===== config.mk =====
export PLATFORM = ihp-sg13g2
export DESIGN_NAME = pearson_byte_arbiter
export DESIGN_NICKNAME = d
export VERILOG_FILES = /design/src/rtl/pearson_byte_arbiter.sv
export SDC_FILE = /design/constraint.sdc
export NUM_CORES = 1
export LEC_CHECK = 0
export BUFFER_PORTS_ARGS = -buffer_cell sg13g2_buf_2
export CORE_ASPECT_RATIO = 1.25
export CORE_MARGIN = 20
export CORE_UTILIZATION = 55
export DETAILED_ROUTE_END_ITERATION = 8
export PLACE_DENSITY = 0.88
export REMOVE_ABC_BUFFERS = 1
export SLEW_MARGIN = 40
export SYNTH_ARGS = -nofsm -noshare
export SYNTH_HDL_FRONTEND = slang
export SYNTH_SLANG_ARGS = --single-unit

===== constraint.sdc =====
create_clock -name clk -period 4.8 [get_ports clk]
set_clock_uncertainty 0.1 [all_clocks]
set_input_delay 0.24 -clock clk [delete_from_list [all_inputs] [get_ports clk]]
set_output_delay 0.24 -clock clk [all_outputs]
set_load 0.05 [all_outputs]

===== src/rtl/pearson_byte_arbiter.sv =====
// Round-robin, message-locked arbiter that feeds the Pearson hash core through an 8:1 byte mux.
// Define ARB_TIMEOUT_EN to force-release a grant whose owner stalls for TIMEOUT cycles.

module pearson_byte_mux8 #(
  parameter int NREQ = 8,
  parameter int DW   = 8,
  parameter int SW   = 3
) (
  input  logic [NREQ*DW-1:0] data_in,
  input  logic [SW-1:0]      sel,
  input  logic               en,
  output logic [DW-1:0]      data_out
);

  assign data_out = en ? data_in[sel*DW +: DW] : '0;

endmodule

module pearson_byte_arbiter #(
  parameter int NREQ    = 8,
  parameter int DW      = 8,
  parameter int TIMEOUT = 16
) (
  input  logic               clk,
  input  logic               rst,
  input  logic [NREQ-1:0]    req,
  input  logic [NREQ-1:0]    last,
  input  logic [NREQ*DW-1:0] data_in,
  output logic [NREQ-1:0]    ack,
  output logic [2:0]         mux_sel,
  output logic               mux_en,
  output logic [DW-1:0]      out_data,
  output logic               out_valid,
  output logic               out_last,
  input  logic               out_ready,
  output logic               busy,
  output logic               timeout
);

  localparam int SW = $clog2(NREQ);

  typedef enum logic {
    IDLE = 1'b0,
    BUSY = 1'b1
  } state_t;

  state_t        state_q, state_d;
  logic [SW-1:0] ptr_q, ptr_d;
  logic [SW-1:0] owner_q, owner_d;
  logic [SW-1:0] pick;
  logic [SW-1:0] cand;
  logic          found;
  logic          owner_req;
  logic          owner_last;
  logic          xfer;
  logic          expire;

  assign owner_req  = req[owner_q];
  assign owner_last = last[owner_q];
  assign busy       = (state_q == BUSY);
  assign mux_en     = busy;
  assign mux_sel    = busy ? owner_q : '0;

  // A byte is never offered while reset is asserted, so an aborted message gets no ack.
  assign out_valid  = busy & owner_req & ~rst;
  assign out_last   = out_valid & owner_last;
  assign xfer       = out_valid & out_ready;
  assign ack        = xfer ? (NREQ'(1) << owner_q) : '0;

  pearson_byte_mux8 #(
    .NREQ (NREQ),
    .DW   (DW),
    .SW   (SW)
  ) u_mux (
    .data_in  (data_in),
    .sel      (mux_sel),
    .en       (mux_en),
    .data_out (out_data)
  );

  // Rotating-priority pick: first requester at or after ptr, wrapping modulo NREQ.
  always_comb begin
    pick  = ptr_q;
    cand  = '0;
    found = 1'b0;
    for (int k = 0; k < NREQ; k++) begin
      cand = ptr_q + SW'(k);
      if (!found && req[cand]) begin
        pick  = cand;
        found = 1'b1;
      end
    end
  end

`ifdef ARB_TIMEOUT_EN
  localparam int CW = $clog2(TIMEOUT + 1);

  logic [CW-1:0] stall_cnt_q;

  assign expire  = busy & ~owner_req & ~rst & (stall_cnt_q == CW'(TIMEOUT - 1));
  assign timeout = expire;

  always_ff @(posedge clk) begin
    if (rst || !busy || owner_req || expire) begin
      stall_cnt_q <= '0;
    end else begin
      stall_cnt_q <= stall_cnt_q + CW'(1);
    end
  end
`else
  assign expire  = 1'b0;
  assign timeout = 1'b0 && (TIMEOUT > 0);
`endif

  always_comb begin
    state_d = state_q;
    ptr_d   = ptr_q;
    owner_d = owner_q;
    case (state_q)
      IDLE: begin
        if (req != '0) begin
          owner_d = pick;
          state_d = BUSY;
        end
      end
      BUSY: begin
        // Priority moves past the owner whether it finished or was forced out.
        if ((xfer && owner_last) || expire) begin
          ptr_d   = owner_q + SW'(1);
          state_d = IDLE;
        end
      end
      default: state_d = IDLE;
    endcase
  end

  always_ff @(posedge clk) begin
    if (rst) begin
      state_q <= IDLE;
      ptr_q   <= '0;
      owner_q <= '0;
    end else begin
      state_q <= state_d;
      ptr_q   <= ptr_d;
      owner_q <= owner_d;
    end
  end

endmodule


Word-level counts from Yosys, hierarchy flattened
Cells that the tools add are included.
Storage, ports and cells
  flip-flop bits (word level): 7
Operators by class
  magnitude comparators: 9
  add/subtract/negate cells: 8
  shift operators: 2
  mux-type cells: 40
  bitwise operators: 6
  reduce and logical (&&, ||, !) cells: 18
Operators with widths (number)
  64-bit by 7-bit variable part select with 8-bit output: 1
  3-bit by 4-bit less-than comparator with 1-bit output (second input constant): 9
  1-bit binary-select mux with 3-bit select: 10
  3-bit 2-to-1 mux: 8
  1-bit 2-to-1 mux: 19
  8-bit 2-to-1 mux: 2
  3-bit adder (second input constant): 4
  1-bit logical AND: 8
  8-bit nonzero test: 1
  1-bit by 3-bit << shifter with 8-bit output (first input constant): 1
  1-bit logical NOT: 7
  3-bit by 1-bit adder with 3-bit output (second input constant): 2
  3-bit by 2-bit adder with 3-bit output (second input constant): 2
  1-bit AND: 4
  2-bit AND reduction: 2
  1-bit inverter: 2
  1-bit one-hot mux with 2 select lines: 1

Depth between registers and ports, before layout
  depth in word-level cells: 24
  mapped depth: 10
  gate-level depth less buffers: 8

Hierarchy
Synthesis repeated with hierarchy kept, for this count alone.
Second synthesis, totals
  cells, all modules: 221
  area total of the unflattened synthesis: 3588.6 sq um
By module, submodules not included
  pearson_byte_arbiter: instances 1, area each 2625.2 sq um, cells each 184
  pearson_byte_mux8: instances 1, area each 963.4 sq um, cells each 37

Worst setup path before layout
OpenSTA, ideal clock, no wires.
  path kind: input to output
  from: input req[1]
  to: output ack[0]
  arrival: 1.988 ns
  required time: 4.460 ns
  stages on the path: 7
  path slack: 2.472 ns
  cells stage by stage: buf_8 -> mux4_1 -> nor2b_1 -> a21oi_1 -> nor3_1 -> nand3b_1 -> nor3_1
Between the ends
  word-level cells in the longest chain between the ends: 6
Ends and longest elaborated chain
  from (decl): RTL line 26  | input logic [NREQ-1:0] req,
  1-bit binary-select mux with 3-bit select: RTL line 58  | assign owner_req = req[owner_q];
  1-bit 2-to-1 mux (implied by the code): RTL line 58
  1-bit AND (2 in series): RTL line 65  | assign out_valid = busy & owner_req & ~rst;
  net out_valid: RTL line 33  | output logic out_valid,
  1-bit AND: RTL line 67  | assign xfer = out_valid & out_ready;
  8-bit 2-to-1 mux: RTL line 68  | assign ack = xfer ? (NREQ'(1) << owner_q) : '0;
  to (decl): RTL line 29  | output logic [NREQ-1:0] ack,
The timed path passes the listed nets, and every way through them passes these cells. The select of a mux whose other input is x is not followed.

Worst setup path in the final report
  from: register ptr_q[1]
  to: register owner_q[1]
Between the ends
  word-level cells in the longest chain between the ends: 24
Ends and longest elaborated chain
  from (decl): RTL line 48  | logic [SW-1:0] ptr_q, ptr_d;
  from (signal assigned): RTL line 144  | ptr_q <= ptr_d;
  parallel branches: the longest is 23 deep, another holds 3-bit by 1-bit adder with 3-bit output
  3-bit 2-to-1 mux *: RTL line 88  | if (!found && req[cand]) begin
  to (signal assigned): RTL line 145  | owner_q <= owner_d;
  to (decl): RTL line 49  | logic [SW-1:0] owner_q, owner_d;
Every way passes the cells marked *. The select of a mux whose other input is x is not followed.
A chain may end at the register's enable or synchronous reset.

==> impl_metrics.json <==
{
  "io_pins": 107,
  "firstDrtPassIters": 4,
  "place_worst_setup_slack_ns": 2.62,
  "end_kind": "flop",
  "critPathMaxFanout": 8,
  "period_needed_ns": 2.22,
  "r2r-start": "ptr_q[1]",
  "finalNetCount": 444,
  "use_metal3_pct": 16.7,
  "cp_slowest_stage_delay_ns": 0.31,
  "setup.worst_path.start": "ptr_q[1]",
  "p_leak_uw": 0.147,
  "grt_max_degree": 9,
  "syn_area_um2": 3790,
  "layout-drive-gt1-share_pct": 33.3,
  "rows": 23,
  "die_area_um2": 15200,
  "cts_root_buf": "buf_4",
  "die_w_um": 114,
  "vias_per_cell": 6.37,
  "tapCellCount": 0,
  "worst_slack_ns": 2.58,
  "worstPathRequired_ns": 4.74,
  "area_growth_pct": 21.8,
  "clk_pin_slew_worst_paths_ns": 0.04,
  "drtAntennaViolNets": 0,
  "grt_util_all_layers_pct": 10.0,
  "cp.arrival_ns": 2.16,
  "postCtsSetupBuffers": 0,
  "cts_made_buffers": 3,
  "cts_hold_buf": 0,
  "dpl.hpwl_um": 9750,
  "worstPathCellList": "buf_1, buf_1, buf_1, mux4_1, nor2b_1, a21o_1, nor4_1, nor2_1, a21oi_1, or4_1, nand3_1",
  "drt_iter0_drc": 184,
  "ys_seq_area_share_pct": 9.06,
  "synth_seq_cells": 7,
  "final_common_cell": "buf_2",
  "fin_crit_sh_pct": 46.3,
  "routedWlPerCell_um": 30.9,
  "p_seq_share_pct": 30.8,
  "outcome": "finished, final reports clean",
  "vias": 2293,
  "clock_latency_ns": 0.16,
  "setup_violations": 0,
  "io_buffer_count": 105,
  "yosysWarningCount": 1,
  "pwr-share-clk_pct": 14.1,
  "finalHoldViolCount": 0,
  "grt_busiest_layer": "Metal2",
  "maxSlewViolCount": 0,
  "worst_path_most_repeated_cell": "buf_1",
  "netSwitchingFraction_pct": 33.2,
  "ir_drop_v": 0.000559,
  "intPower_uw": 186,
  "pwr-share-comb_pct": 55.1,
  "fin_util_pct": 71.8,
  "grt_pass1_vias": 2323,
  "cts_num_sinks": 7,
  "placedCellCount": 356,
  "antenna_found_initial": 0,
  "drv_fanout": 0,
  "p_per_area_nw_per_um2": 60.6,
  "drc": 0,
  "holdCritStartpoint": "rst",
  "coreArea_um2": 6430,
  "place.gp.congestion": 0.663,
  "instances_no_fill": 360,
  "hold_path_class": "input pin to flop",
  "cts_resized": 0,
  "layout_common_cells": "105 x buf_2, 44 x mux2_1, 26 x buf_1",
  "max_slew.worst_pin.slew_ns": 0.344,
  "p_total_uw": 279,
  "relSlewSlack_pct": 86.3,
  "synthCells": 244,
  "gr-total-overflow": 0,
  "cts_tree": "built",
  "fmax_mhz": 450,
  "cp_slowest_cell": "dfrbpq_1",
  "setup_tns_ns": 0,
  "ys_types": 37,
  "grt_first_pass_wirelength_um": 16500,
  "start_kind": "flop",
  "rsz0062_at_grt": "false",
  "maxCapViolations": 0,
  "die_height_um": 133,
  "h-tree-depth": 1,
  "antenna_cells": 0,
  "cts_buffer_depth": 2,
  "initial_core_util_pct": 58.9,
  "synth.avg_cell_area_um2": 15.5,
  "routed_wl_um": 11100,
  "grt.metal4_usage_pct": 0.404,
  "grt_util_metal2_pct": 23.7,
  "p_sw_uw": 92.7,
  "path_class": "flop to flop"
}
==> final cells by class <==
type	count	area, um^2
tie	8	58.1
timing repair buffer	131	1140
inverter	11	63.5
multi-input combinational	199	2960
fill	297	1810
clock buffer	3	43.5
clock inverter	1	5.44
sequential	7	343
==> metrics by stage <==
step | instance area [um^2] | hold WS (ns)
2_1_floorplan | 3420 | 0.193
3_3_place_gp | 4560 | 0.256
3_5_place_dp | 4560 | 0.257
4_1_cts | 4610 | 0.216
5_1_grt | 4610 | 0.231
6_report | 4610 | 0.217
==> cells by family (layout without fill, tap and decap cells) <==
logic type                Yosys count  count (layout)  synth area share (%)
and+or+nand+nor                    92              92                  22.1
muxes                              71              71                  44.9
buffers and inverters              36             146                  12.5
AOI/OAI and AO/OA                  31              31                  9.20
DFF                                 7               7                  9.06
xor gates and xnor gates            5               5                  1.92
other                               2               8                 0.383
==> sequential cells by signal (all words and copies together) (netlist names) <==
signal,cells
owner_q,3
busy,1
ptr_q,3
==> final timing paths <==
check / depth (start not counted) / to / slack [ns]
max: 11 / owner_q[1] / 2.58
min reg2reg: 2 / busy / 0.26
min: 3 / owner_q[0] / 0.22
max reg2reg: 11 / owner_q[1] / 2.58
==> routing by layer <==
layer,wire length [um],part of all wire (%),vias up
Metal5,0,0,-
Metal4,617,5.5,0
Metal3,5370,48,97
Metal2,5140,46,1059
Metal1,-,-,1137
==> critical path: cells and delay by family (launching register included) <==
family | cells | cell delay (ns)
buffers and inverters | 3 | 0.67
AND/OR/NAND/NOR | 5 | 0.56
flip-flops | 1 | 0.31
AO/OA/AOI/OAI | 2 | 0.24
multiplexers | 1 | 0.20
==> synthesized netlist by cell type <==
cell type	n	area, um^2
o21ai_1	6	54.4
nor2b_1	7	63.5
or2_2	1	10.9
mux2_2	7	140
or3_1	1	12.7
buf_1	11	79.8
xor2_1	1	14.5
tielo	1	7.26
a21oi_1	9	81.6
inv_1	9	49.0
a21o_1	9	114
dfrbpq_1	7	343
a22oi_1	1	10.8
buf_16	1	45.4
nor3_1	11	99.8
and4_1	1	14.5
buf_2	1	9.07
or3_2	1	14.5
buf_4	1	14.5
nor2_1	16	116
tiehi	1	7.26
nand2_2	1	10.9
nand3b_1	3	38.1
inv_2	2	14.5
nand2b_1	6	54.4
nand3_1	2	18.1
or2_1	6	54.4
and2_1	17	154
mux2_1	44	798
or4_1	2	29.0
nand2_1	11	79.8
nor4_1	5	54.4
a221oi_1	6	87.1
mux4_1	20	762
xnor2_1	4	58.1
nand4_1	1	10.9
buf_8	11	259
==> power by group through the flow <==
stage	clock network, uW	logic (uW)	registers, uW
floorplan	0	90.5	95.4
global placement	0	147	86.8
detailed placement	0	152	86.8
CTS	41.2	152	85.9
global route	43.4	163	86.3
finish	39.5	154	85.9
Power figures use the tool's default switching activity.
